## config.mk

```make
export PLATFORM = ihp-sg13g2
export DESIGN_NAME = fetch_queue_flat
export DESIGN_NICKNAME = d
export VERILOG_FILES = /design/src/rtl/fetch_queue_if.sv /design/src/rtl/fetch_queue.sv /design/src/flat_wrapper.sv
export SDC_FILE = /design/constraint.sdc
export NUM_CORES = 1
export LEC_CHECK = 0
export BUFFER_PORTS_ARGS = -buffer_cell sg13g2_buf_4
export CORE_MARGIN = 35
export CORE_UTILIZATION = 58
export DETAILED_ROUTE_END_ITERATION = 7
export GPL_TIMING_DRIVEN = 0
export PLACE_DENSITY = 0.89
export SYNTH_ARGS = -nofsm -noshare
export SYNTH_HDL_FRONTEND = slang
export SYNTH_SLANG_ARGS = --single-unit
export TNS_END_PERCENT = 10
```

## constraint.sdc

```tcl
create_clock -name clk -period 1.7 [get_ports clk]
set_clock_uncertainty 0.05 [all_clocks]
set_input_delay 0.085 -clock clk [delete_from_list [all_inputs] [get_ports clk]]
set_output_delay 0.085 -clock clk [all_outputs]
set_load 0.03 [all_outputs]
```

## src/rtl/fetch_queue_if.sv

```systemverilog
// Handshake bundle between the fetch stage, instruction memory and decode
// for the fetch queue. The queue itself uses the slave modport.
interface fetch_queue_if #(
  parameter int AW = 32,
  parameter int DW = 32
);
  logic          pc_valid;
  logic [AW-1:0] pc;
  logic          pc_ready;
  logic          mem_req_valid;
  logic [AW-1:0] mem_req_addr;
  logic          mem_req_ready;
  logic          mem_rsp_valid;
  logic [DW-1:0] mem_rsp_data;
  logic          flush;
  logic          out_valid;
  logic [AW-1:0] out_pc;
  logic [DW-1:0] out_instr;
  logic          out_ready;

  modport master (
    output pc_valid, pc, mem_req_ready, mem_rsp_valid, mem_rsp_data, flush, out_ready,
    input  pc_ready, mem_req_valid, mem_req_addr, out_valid, out_pc, out_instr
  );

  modport slave (
    input  pc_valid, pc, mem_req_ready, mem_rsp_valid, mem_rsp_data, flush, out_ready,
    output pc_ready, mem_req_valid, mem_req_addr, out_valid, out_pc, out_instr
  );
endinterface

```

## src/rtl/fetch_queue.sv

```systemverilog
// Instruction fetch queue: allocates a slot per issued PC, fills slots from
// in-order memory responses and presents filled entries to decode in order.
// A flush empties the queue and counts the still-outstanding responses so
// they can be discarded when they return.
module fetch_queue #(
  parameter int DEPTH = 4,
  parameter int AW    = 32,
  parameter int DW    = 32
) (
  input  logic          clk,
  input  logic          rst_n,
  fetch_queue_if.slave  fq,
  output logic          err
);
  localparam int PW = $clog2(DEPTH);
  localparam int CW = PW + 1;

  logic [AW-1:0]    slot_pc    [DEPTH];
  logic [DW-1:0]    slot_instr [DEPTH];
  logic [DEPTH-1:0] slot_filled;

  logic [PW-1:0] alloc_ptr, fill_ptr, head_ptr;
  logic [CW-1:0] count;     // allocated slots
  logic [CW-1:0] pend_cnt;  // allocated slots still waiting for data
  logic [CW-1:0] drop_cnt;  // responses still owed to flushed requests

  logic not_full, out_vld, accept, pop;
  logic rsp, rsp_ok, rsp_drop, rsp_fill, rsp_spur;

  // Handshake decode; stall terms use registered occupancy only.
  assign not_full          = (count < CW'(DEPTH));
  assign fq.pc_ready       = rst_n && !fq.flush && not_full && fq.mem_req_ready;
  assign fq.mem_req_valid  = rst_n && fq.pc_valid && !fq.flush && not_full;
  assign fq.mem_req_addr   = fq.pc;
  assign out_vld           = rst_n && slot_filled[head_ptr] && (count != '0);
  assign fq.out_valid      = out_vld;
  assign fq.out_pc         = slot_pc[head_ptr];
  assign fq.out_instr      = slot_instr[head_ptr];

  assign accept   = fq.pc_valid && fq.pc_ready;
  assign pop      = out_vld && fq.out_ready && !fq.flush;

  // A response is owed either to a flushed request or to an unfilled slot;
  // anything else is spurious.
  assign rsp      = rst_n && fq.mem_rsp_valid;
  assign rsp_ok   = rsp && ((drop_cnt != '0) || (pend_cnt != '0));
  assign rsp_drop = rsp && (drop_cnt != '0);
  assign rsp_fill = rsp && (drop_cnt == '0) && (pend_cnt != '0) && !fq.flush;
  assign rsp_spur = rsp && !rsp_ok;

  // Control state: pointers, occupancy counters, filled bits, error flag.
  always_ff @(posedge clk) begin
    if (!rst_n) begin
      alloc_ptr   <= '0;
      fill_ptr    <= '0;
      head_ptr    <= '0;
      count       <= '0;
      pend_cnt    <= '0;
      drop_cnt    <= '0;
      slot_filled <= '0;
      err         <= 1'b0;
    end else if (fq.flush) begin
      alloc_ptr   <= '0;
      fill_ptr    <= '0;
      head_ptr    <= '0;
      count       <= '0;
      pend_cnt    <= '0;
      slot_filled <= '0;
      drop_cnt    <= pend_cnt + drop_cnt - CW'(rsp_ok);
      if (rsp_spur) err <= 1'b1;
    end else begin
      alloc_ptr <= alloc_ptr + PW'(accept);
      fill_ptr  <= fill_ptr + PW'(rsp_fill);
      head_ptr  <= head_ptr + PW'(pop);
      count     <= count + CW'(accept) - CW'(pop);
      pend_cnt  <= pend_cnt + CW'(accept) - CW'(rsp_fill);
      drop_cnt  <= drop_cnt - CW'(rsp_drop);
      if (accept)   slot_filled[alloc_ptr] <= 1'b0;
      if (rsp_fill) slot_filled[fill_ptr]  <= 1'b1;
      if (pop)      slot_filled[head_ptr]  <= 1'b0;
      if (rsp_spur) err <= 1'b1;
    end
  end

  // Slot payload: PC on allocation, instruction on fill; not reset.
  always_ff @(posedge clk) begin
    if (accept)   slot_pc[alloc_ptr]   <= fq.pc;
    if (rsp_fill) slot_instr[fill_ptr] <= fq.mem_rsp_data;
  end
endmodule

```

## src/flat_wrapper.sv

```systemverilog
// flat-port wrapper written by rule: the top's interface ports become plain ports
module fetch_queue_flat 
#(
  parameter int DEPTH = 4,
  parameter int AW    = 32,
  parameter int DW    = 32
)
  (clk, rst_n, err, fq_pc_valid, fq_pc, fq_mem_req_ready, fq_mem_rsp_valid, fq_mem_rsp_data, fq_flush, fq_out_ready, fq_pc_ready, fq_mem_req_valid, fq_mem_req_addr, fq_out_valid, fq_out_pc, fq_out_instr);
  fetch_queue_if #(.AW(AW), .DW(DW)) fq_i ();
  input  logic clk;
  input  logic rst_n;
  output logic err;
  input wire logic [$bits(fq_i.pc_valid)-1:0] fq_pc_valid;
  input wire logic [$bits(fq_i.pc)-1:0] fq_pc;
  input wire logic [$bits(fq_i.mem_req_ready)-1:0] fq_mem_req_ready;
  input wire logic [$bits(fq_i.mem_rsp_valid)-1:0] fq_mem_rsp_valid;
  input wire logic [$bits(fq_i.mem_rsp_data)-1:0] fq_mem_rsp_data;
  input wire logic [$bits(fq_i.flush)-1:0] fq_flush;
  input wire logic [$bits(fq_i.out_ready)-1:0] fq_out_ready;
  output wire logic [$bits(fq_i.pc_ready)-1:0] fq_pc_ready;
  output wire logic [$bits(fq_i.mem_req_valid)-1:0] fq_mem_req_valid;
  output wire logic [$bits(fq_i.mem_req_addr)-1:0] fq_mem_req_addr;
  output wire logic [$bits(fq_i.out_valid)-1:0] fq_out_valid;
  output wire logic [$bits(fq_i.out_pc)-1:0] fq_out_pc;
  output wire logic [$bits(fq_i.out_instr)-1:0] fq_out_instr;
  assign fq_i.pc_valid = fq_pc_valid;
  assign fq_i.pc = fq_pc;
  assign fq_i.mem_req_ready = fq_mem_req_ready;
  assign fq_i.mem_rsp_valid = fq_mem_rsp_valid;
  assign fq_i.mem_rsp_data = fq_mem_rsp_data;
  assign fq_i.flush = fq_flush;
  assign fq_i.out_ready = fq_out_ready;
  assign fq_pc_ready = fq_i.pc_ready;
  assign fq_mem_req_valid = fq_i.mem_req_valid;
  assign fq_mem_req_addr = fq_i.mem_req_addr;
  assign fq_out_valid = fq_i.out_valid;
  assign fq_out_pc = fq_i.out_pc;
  assign fq_out_instr = fq_i.out_instr;
  fetch_queue #(.DEPTH(DEPTH), .AW(AW), .DW(DW)) u_core (.clk(clk), .rst_n(rst_n), .fq(fq_i), .err(err));
endmodule
```

# After elaboration in Yosys (flattened, before gate mapping)
# Memories as Yosys holds them, arrays and structs flattened. A register that Yosys moved wholly into a read port is not among the register bits.
# Index checks and enable logic that the tools add are counted.
dict set report totals {
  elab_cells 84
  out_inout_bits 100
  ff_bits 20
  memories 2
  input_bits 71
  ramBits 256
}
dict set report op_classes {
  bitwise 6
  mux 22
  n_reduce_logical 29
  magnitude_cmp 7
  n_addsub 10
}
# name words word_bits read_ports rd_ports_with_merged_regs wr line
set memory_table {}
lappend memory_table {u_core.slot_instr 4 32 1 1 1 fetch_queue.sv:19} ;# logic [DW-1:0] slot_instr [DEPTH];
lappend memory_table {u_core.slot_pc 4 32 1 1 1 fetch_queue.sv:18} ;# logic [AW-1:0] slot_pc [DEPTH];
# cell n
set ops {}
lappend ops {{$mux 4} 7}
lappend ops {{$logic_and 1x1->1} 21}
lappend ops {{$sub 3x1->3} 4}
lappend ops {{$lt 2x3->1 const B} 3}
lappend ops {{$reduce_bool 3->1} 3}
lappend ops {{$and 4x4->4} 2}
lappend ops {{$mux 1} 8}
lappend ops {{$not 4->4} 2}
lappend ops {{$add 2x1->2} 3}
lappend ops {{$add 3x1->3} 2}
lappend ops {{$demux 1 s2} 3}
lappend ops {{$ge 2x1->1 const B} 3}
lappend ops {{$mux 2} 2}
lappend ops {{$or 4x4->4} 1}
lappend ops {{$add 3x3->3} 1}
lappend ops {{$logic_not 3->1} 1}
lappend ops {{$lt 3x3->1 const B} 1}
lappend ops {{$mux 3} 1}
lappend ops {{$bmux 1 s2} 1}
lappend ops {{$logic_not 1->1} 2}
lappend ops {{$reduce_or 2->1} 1}
lappend ops {{$logic_or 1x1->1} 1}
lappend ops {{$not 1->1} 1}

# Logic depth before layout (Yosys ltp)
# Gate-level depths: netlist of the first run.
dict set report logic_depth {
  depth_word 15
  depth_mapped 9
  depth_no_buf 5
}

# Least setup slack after synthesis of the first run
# Ideal clock, no wire load.
dict set report synth_timing {
  path_kind {register to register}
  start {reg u_core.drop_cnt[1]}
  end {mem u_core.slot_instr[0][10]}
  path_buffers 3
  arrival_ns 1.190
  period_less_slack_ns 1.362
  stages_incl_launch_ff 9
  setup_ns 0.122
  setup_slack_ns 0.338
  required_time_ns 1.528
  cell_sequence {dfrbpq_1 buf_4 or2_1 nor4_2 nor2b_2 and2_2 buf_8 buf_16 mux2_1}
}
dict set report synth_between {
  elab_chain_len 6
}
# item line
set synth_lines {}
lappend synth_lines {{from (decl)} fetch_queue.sv:25} ;# logic [CW-1:0] drop_cnt;
lappend synth_lines {{from (signal assigned)} fetch_queue.sv:69} ;# drop_cnt <= pend_cnt + drop_cnt - CW'(rsp_ok);
lappend synth_lines {{from (signal assigned)} fetch_queue.sv:77} ;# drop_cnt <= drop_cnt - CW'(rsp_drop);
lappend synth_lines {{$logic_not 3->1} fetch_queue.sv:48} ;# assign rsp_fill = rsp && (drop_cnt == '0) && (pend_cnt != '0) && !fq.flush;
lappend synth_lines {{$logic_and 1x1->1 (3 in series)} fetch_queue.sv:48}
lappend synth_lines {{$mux 1} fetch_queue.sv:88} ;# if (rsp_fill) slot_instr[fill_ptr] <= fq.mem_rsp_data;
lappend synth_lines {{$mux 1 (implied by the code)} fetch_queue.sv:88}
lappend synth_lines {{to (decl)} fetch_queue.sv:19}
# Every way passes these cells.

# Final worst setup path of the first run
dict set report layout_timing {
  start {reg u_core.drop_cnt[1]}
  end {mem u_core.slot_instr[2][13]}
}
# The elaborated chain is that of the path after synthesis.

==> run summary, run 1 <==
Vias: 8,328
Cell area after layout: 0.0313 mm²
Outcome: completed
Worst skew pair latency: 0.30 ns
Net Sw Frac: 0.165
Largest net degree at the start of global routing: 9
Final period util: 0.950
Root buf cell: buf_8
Total grt overflow: 0
Seq cells post-synth: 276
Die footprint: 0.0726 mm²
Initial Util: 0.589
Routed len/inst: 35.0 µm
Sink Count: 276
Vias per Instance: 5.82
HP Class: in -> reg
WHS: 0.0666 ns
Cts bufs inserted: 44
Port Buffer Count: 168
Layout cell share with drive strength beyond 1: 0.210
Relative slew slack: 0.881
Antenna violations before repair: 0
Critical path class: reg -> reg
DP HPWL: 35,600 µm
Router iterations before antenna repair: 4
Global Route Usage Sum: 0.0880
P_leak: 0.798 µW
Simple-Gate Fraction of Synth Area: 0.0337
RD Place Congestion: 0.549
Final core utilization: 0.798
Worst Max-Slew Pin Slew: 0.298 ns
Psw: 2710 µW
CP required: 1.83 ns
IO Pins: 171
Clock share of power: 0.349
Combinational share of power: 0.086
Warnings from Yosys: 1
Core area: 0.0392 mm²
Fmax: 619 MHz
First-pass GRT wire length: 73,400 µm
Die width: 269 µm
ANT cells: 0
Largest family of logic cells by synthesized area: multiplexers
CTS tree: done
Critical path arrival: 1.74 ns
Area after DPL: 0.0278 mm²
Post-route ant nets: 0
GR Util Metal2: 0.233
CP endpoint kind: flop
GR Layer Usage Metal4: 0.00111
Internal power: 13,700 µW
Crit Path Max Fanout: 8
Worst VDD drop: 7700 µV
Die H: 269 µm
Syn_area_per_cell: 28.0 µm²
Sequential Power Share: 0.566
# setup viols final: 0
Post-synthesis compound-gate area fraction: 0.0142
Max-fanout violation count: 0
Multi-input gate area: 0.00839 mm²
Max Slew Vio Count: 0
DRC Markers: 0
Detailed Route WL: 50,200 µm
Sequential element share of the synthesized area: 0.586
Row cnt: 52
Distinct cell type count after synthesis: 37
Syn Std Cell Area: 0.0231 mm²
P per Cell Area: 525 mW/mm²
Reg clk slew, reported paths: 0.03 ns
Cells after Synth: 823
Mux cell area share after synthesis: 0.310
Layout Nets: 1,499
# fillers: 1,267
Max Cap Viol: 0
N_taps: 0
Xor and xnor area share after synthesis: 0.00630
GR Util Metal3: 0.129
First DRT Iteration DRCs: 396
Sequential cell area: 0.0135 mm²
CP startpoint kind: flop
Final Hold Fails: 0
Clk buf depth: 3
H-tree levels: 3
Number of global-route vias before repair: 9,026
Area growth, synth to finish: 35.5%
GRT busiest layer: Metal2
Tmin final: 1.62 ns
[critical path, stage by stage (launching register included)]
cell and delay, ns:
dfrbpq_1 0.16, buf_4 0.07, buf_2 0.11, or2_1 0.16
nor4_2 0.20, nor2b_2 0.18, nand2_2 0.07, buf_8 0.10
buf_16 0.08, buf_2 0.14, mux2_1 0.17
[placed cells by master (no fill, tap or decap), types with 2 or more instances in the layout]
cell type      instances
inv_1                 10
a21oi_1               10
o21ai_1               11
mux4_1                65
nand2_1                7
a21o_1                 3
buf_2                 31
nand3_1                5
and2_1                 7
or2_1                  4
dfrbpq_1             275
buf_8                 20
nand2b_1               6
nor4_1                 7
nor3_1                 5
xnor2_1                9
mux2_1               257
or3_1                  3
a221oi_1               6
nand4_1                2
nand3b_1               4
buf_1                 68
and3_1                 2
buf_16                47
or4_1                  2
nand2b_2               2
buf_4                194
dlygate4sd3_1         66
nor2_1                16
nor2b_1                3
tiehi                276
[Yosys cell counts]
master    instances  share of area
nor4_2            1        0.00094
a21o_1            3         0.0017
nand2_2           1        0.00047
xnor2_1           9         0.0057
tiehi             1        0.00031
or2_1             4         0.0016
nor2_1           16         0.0050
or4_1             2         0.0013
or3_1             3         0.0017
and3_1            2         0.0011
o21ai_1          11         0.0043
nand3b_1          4         0.0022
nor4_1            7         0.0033
nand2_1           7         0.0022
a22oi_1           1        0.00047
and2_2            1        0.00047
nor2b_2           1        0.00055
a21oi_1          10         0.0039
xor2_1            1        0.00063
buf_4             9         0.0057
buf_16            7          0.014
a221oi_1          6         0.0038
nand2b_2          2         0.0013
buf_8             4         0.0041
nand4_1           2        0.00094
nor3_1            5         0.0020
mux4_1           65           0.11
dfrbpq_1        276           0.59
nand2b_1          6         0.0024
mux2_1          257           0.20
and2_1            7         0.0028
nand3_1           5         0.0020
buf_1            65          0.020
buf_2             8         0.0031
inv_1            10         0.0024
nor2_2            1        0.00047
nor2b_1           3         0.0012
[registers in the layout, summed over array words and instances (netlist names)]
| signal | cells |
|---|---|
| u_core.slot_instr | 128 |
| u_core.pend_cnt | 3 |
| u_core.alloc_ptr | 2 |
| u_core.count | 3 |
| u_core.err | 1 |
| u_core.slot_filled | 4 |
| u_core.fill_ptr | 2 |
| u_core.drop_cnt | 3 |
| u_core.head_ptr | 2 |
| u_core.slot_pc | 128 |
[final timing paths]
check                                      from                                 end  slack (ns)  depth (start not counted)
setup / recovery  u_core.drop_cnt[1]$_SDFF_PN0_  u_core.slot_instr[2][13]$_DFFE_PP_        0.08                         10
hold / removal                 fq_mem_rsp_valid             u_core.err$_SDFFE_PN0P_        0.07                          5
setup reg to reg  u_core.drop_cnt[1]$_SDFF_PN0_  u_core.slot_instr[2][13]$_DFFE_PP_        0.08                         10
hold reg to reg         u_core.err$_SDFFE_PN0P_             u_core.err$_SDFFE_PN0P_        0.25                          2
[area by class of cell]
| class | instances | share of cell area |
|---|---|---|
| plain buffers | 92 | 0.0354 |
| clock buffers | 49 | 0.0649 |
| clock inverters | 1 | 0.000348 |
| inverters | 10 | 0.00174 |
| multi-input cells | 443 | 0.268 |
| flip-flops and latches | 276 | 0.433 |
| tie cells | 276 | 0.0641 |
| repair buffers | 285 | 0.132 |
[per-layer routing]
metal | share of wire | vias up | wire [µm]
Metal5 | 0 | - | 0
Metal4 | 0.016 | 0 | 788
Metal3 | 0.40 | 138 | 20300
Metal2 | 0.58 | 3948 | 29100
Metal1 | - | 4242 | -
[timing repair]
| item | in CTS | in global routing |
|---|---|---|
| hold buffers | 66 | 0 |
| pin swaps | 1 | 2 |
| cloned | 0 | 0 |
| hold endpoints to repair | 260 | 0 |
| endpoints found under the setup margin | 167 | 217 |
| gates resized for setup | 47 | 31 |
| setup buffers | 3 | 2 |
[kinds of logic (layout without fill, tap and decap cells)]
logic type | Yosys count | in the layout
flops | 276 | 276
simple gates | 80 | 80
mux | 322 | 322
buf+inv | 103 | 437
compound gates | 31 | 31
xor+xnor | 10 | 10
other cells | 1 | 276
[per-stage QoR]
step,TNS [ns],worst slack [ns],power [µW],std cells
detailed placement,-24.62,-0.298,10600,1312
CTS,-0.0500,-0.0171,16400,1430
global placement,0,0.000340,10600,1266
global route,-0.00166,-0.00166,16800,1432
finish,0,0.0846,16400,1432
floorplan,0,0.338,10000,1098
[power groups by stage]
| stage | logic [µW] | clock network [µW] | registers [µW] |
|---|---|---|---|
| 3_3_place_gp | 1250 | 0 | 9330 |
| 6_report | 1410 | 5720 | 9290 |
| 2_1_floorplan | 719 | 0 | 9310 |
| 5_1_grt | 1500 | 5990 | 9300 |
| 3_5_place_dp | 1280 | 0 | 9340 |
| 4_1_cts | 1390 | 5730 | 9270 |
Note: power is estimated with default switching activity, not from simulation.
==> run 2, diff against run 1 <==
--- a/config.mk
+++ b/config.mk
@@ -5,10 +5,11 @@
 export SDC_FILE = /design/constraint.sdc
 export NUM_CORES = 1
 export LEC_CHECK = 0
-export BUFFER_PORTS_ARGS = -buffer_cell sg13g2_buf_4
+export BUFFER_PORTS_ARGS = -buffer_cell sg13g2_buf_2
 export CORE_MARGIN = 35
 export CORE_UTILIZATION = 58
 export DETAILED_ROUTE_END_ITERATION = 7
+export GPL_ROUTABILITY_DRIVEN = 0
 export GPL_TIMING_DRIVEN = 0
 export PLACE_DENSITY = 0.89
 export SYNTH_ARGS = -nofsm -noshare
==> run 2 against run 1 <==
Effect of this change: first-iteration DRC count increased by 21%; clock power increased by 0.7%; final cell count about the same; utilization decreased by 2.2 points; critical path depth unchanged; global-route usage decreased by 0.22 points; die area unchanged; routed wire length decreased by 1.1%; critical path type unchanged; highest routed layer unchanged.
==> run summary, run 2 (synthesis results as in run 1) <==
# fillers: 1,318 (was 1,267)
CP cell instances: buf_4 -> buf_8 -> or2_1 -> nor4_2 -> nor2b_2 -> and2_2 -> buf_8 -> buf_16 -> buf_8 -> mux2_1 (was buf_4 -> buf_2 -> or2_1 -> nor4_2 -> nor2b_2 -> nand2_2 -> buf_8 -> buf_16 -> buf_2 -> mux2_1)
Die width: 269 µm (unchanged)
CTS tree: done (unchanged)
Placed insts: 1,312 (unchanged)
Top Registers: u_core.slot_instr x128, u_core.slot_pc x128, u_core.slot_filled x4 (unchanged)
Detailed Route WL: 49,600 µm (was 50,200 µm)
Row cnt: 52 (unchanged)
Critical path class: reg -> reg (unchanged)
Max Cap Viol: 0 (unchanged)
Vias: 8,356 (was 8,328)
Reg clk slew, reported paths: 0.03 ns (about the same)
Critical path arrival: 1.78 ns (was 1.74 ns)
Number of global-route vias before repair: 8,989 (was 9,026)
Most frequent cell on the critical path: buf_8 (was buf_2)
Clk buf depth: 3 (unchanged)
Pre-CTS setup slack: -0.312 ns (was -0.298 ns)
Die H: 269 µm (unchanged)
Final Hold Fails: 0 (unchanged)
Crit Reg-Reg Startpoint: u_core.drop_cnt[1]$_SDFF_PN0_ (unchanged)
Layout cell share with drive strength beyond 1: 0.210 (about the same)
CP required: 1.83 ns (about the same)
# setup viols final: 0 (unchanged)
Fmax: 608 MHz (was 619 MHz)
CP endpoint kind: flop (unchanged)
Commonest non-fill, non-tap cell in the layout: tiehi (unchanged)
Commonest non-fill, non-tap cells in the layout: 276 x tiehi, 275 x dfrbpq_1, 257 x mux2_1 (unchanged)
R2R depth: 10 (unchanged)
Core area: 0.0392 mm² (unchanged)
Final period util: 0.968 (was 0.950)
Antenna violations before repair: 0 (unchanged)
P_leak: 0.831 µW (was 0.798 µW)
Largest net degree at the start of global routing: 9 (unchanged)
ANT cells: 0 (unchanged)
Outcome: completed (unchanged)
Metal3 WL: 20,200 µm (was 20,300 µm)
Max Slew Vio Count: 0 (unchanged)
Area after DPL: 0.0269 mm² (was 0.0278 mm²)
Critical Path Slowest Stage Cell: nor4_2 (unchanged)
First-pass GRT wire length: 71,600 µm (was 73,400 µm)
Total grt overflow: 0 (unchanged)
IO Pins: 171 (unchanged)
Slowest Stage Delay on Critical Path: 0.25 ns (was 0.20 ns)
Post-route setup slack: 0.0543 ns (was 0.0846 ns)
Crit Path Max Fanout: 8 (unchanged)
Relative slew slack: 0.890 (was 0.881)
Hold path endpoint: u_core.drop_cnt[0]$_SDFF_PN0_ (was u_core.err$_SDFFE_PN0P_)
Tmin final: 1.65 ns (was 1.62 ns)
N_taps: 0 (unchanged)
Worst VDD drop: 8750 µV (was 7700 µV)
P per Cell Area: 537 mW/mm² (was 525 mW/mm²)
DR WL Metal4: 1120 µm (was 788 µm)
Hold Crit Depth: 4 (was 5)
Initial Util: 0.589 (unchanged)
Worst skew pair latency: 0.31 ns (was 0.30 ns)
DRC Markers: 0 (unchanged)
R2R Setup Slk: 0.05 ns (was 0.08 ns)
Port Buffer Count: 168 (unchanged)
Router iterations before antenna repair: 4 (unchanged)
CP startpoint kind: flop (unchanged)
Area growth, synth to finish: 31.8% (was 35.5%)
Final cell count without fillers: 1,431 (was 1,432)
DP HPWL: 34,800 µm (was 35,600 µm)
Max-fanout violation count: 0 (unchanged)
Root buf cell: buf_8 (unchanged)
Worst R2R End: u_core.slot_instr[0][11]$_DFFE_PP_ (was u_core.slot_instr[2][13]$_DFFE_PP_)
RSZ-0062 raised after global routing: true
Routed len/inst: 34.7 µm (was 35.0 µm)
WL Metal2: 28,300 µm (was 29,100 µm)
HP Start: fq_flush (was fq_mem_rsp_valid)
H-tree levels: 3 (unchanged)
Cell area after layout: 0.0304 mm² (was 0.0313 mm²)
Vias per Instance: 5.84 (was 5.82)
First DRT Iteration DRCs: 480 (was 396)
Global Route Usage Sum: 0.0858 (was 0.0880)
HP Class: in -> reg (unchanged)
Layout Nets: 1,498 (was 1,499)
Post-route ant nets: 0 (unchanged)
Sink Count: 276 (unchanged)
Die footprint: 0.0726 mm² (unchanged)
Cts bufs inserted: 44 (unchanged)
Worst Max-Slew Pin Slew: 0.275 ns (was 0.298 ns)
==> run 2: changes by cell type in the layout (fill, tap and decap cells not counted), sizes merged <==
cell,delta
dlygate4sd3,-1
==> run 2: metrics by stage <==
| step | hold WS, ns | setup TNS [ns] | utilization | total power, µW |
|---|---|---|---|---|
| 3_3_place_gp | 0.176 | -0.166 | 0.679 | 10400 |
| 6_report | 0.0312 | 0 | 0.776 | 16300 |
| 2_1_floorplan | 0.164 | 0 | - | 10000 |
| 3_5_place_dp | 0.176 | -26.93 | 0.687 | 10500 |
| 4_1_cts | 0.00351 | 0 | 0.771 | 16300 |
| 5_1_grt | 0.00330 | -0.00452 | 0.776 | 16600 |
==> run 2: worst max-delay path by stage <==
stage | from | end | slack (ns) | cells after the start
after CTS | u_core.head_ptr[0]$_SDFF_PP0_ | fq_out_instr[28] | 0.0009 | 7
after floorplan | u_core.drop_cnt[1]$_SDFF_PN0_ | u_core.slot_instr[0][10]$_DFFE_PP_ | 0.34 | 8
after global placement | u_core.head_ptr[1]$_SDFF_PP0_ | fq_out_pc[19] | -0.05 | 5
final | u_core.drop_cnt[1]$_SDFF_PN0_ | u_core.slot_instr[0][11]$_DFFE_PP_ | 0.05 | 10
after global routing | u_core.head_ptr[0]$_SDFF_PP0_ | fq_out_pc[13] | -0.002 | 7
after detailed placement | u_core.drop_cnt[1]$_SDFF_PN0_ | u_core.slot_instr[0][17]$_DFFE_PP_ | -0.31 | 10
==> run 2: layout make-up <==
type                       count  area (µm²)  share of cell area
timing repair buffer         284        3290               0.108
inverter                      10        54.4             0.00179
clock inverter                 1        10.9            0.000358
multi-input combinational    443        8390               0.276
buffer                        92        1090              0.0358
clock buffer                  49        2030              0.0667
tie                          276        2000              0.0659
sequential                   276       13500               0.445
==> run 2: what timing repair did <==
item | 4_1_cts | 5_1_grt
setup endpoints to repair | 167 | 226
hold endpoints to repair | 260 | 0
hold buffers | 65 | 0
pin swaps | 1 | 4
setup buffers | 0 | 5
cloned | 0 | 0
resized for setup | 50 | 34
==> run 2: per-layer routing <==
metal | GRT usage | share of wire | vias up
Metal1 | - | - | 4220
Metal2 | 0.224 | 0.57 | 3987
Metal3 | 0.128 | 0.41 | 149
Metal4 | 0.000640 | 0.023 | 0
Metal5 | 0 | 0 | -
==> run 2: power breakdown <==
part / switching [µW] / total (µW) / internal, µW
sequential: 111 / 9280 / 9170
combinational: 657 / 1260 / 598
clock: 1960 / 5760 / 3800
total: 2730 / 16300 / 13600
==> run 2: critical path: cells and delay by family (launching register included) <==
kind	cells	cell delay, ns
buffers and inverters	5	0.41
flip-flops	1	0.17
multiplexers	1	0.17
AND/OR/NAND/NOR	4	0.73
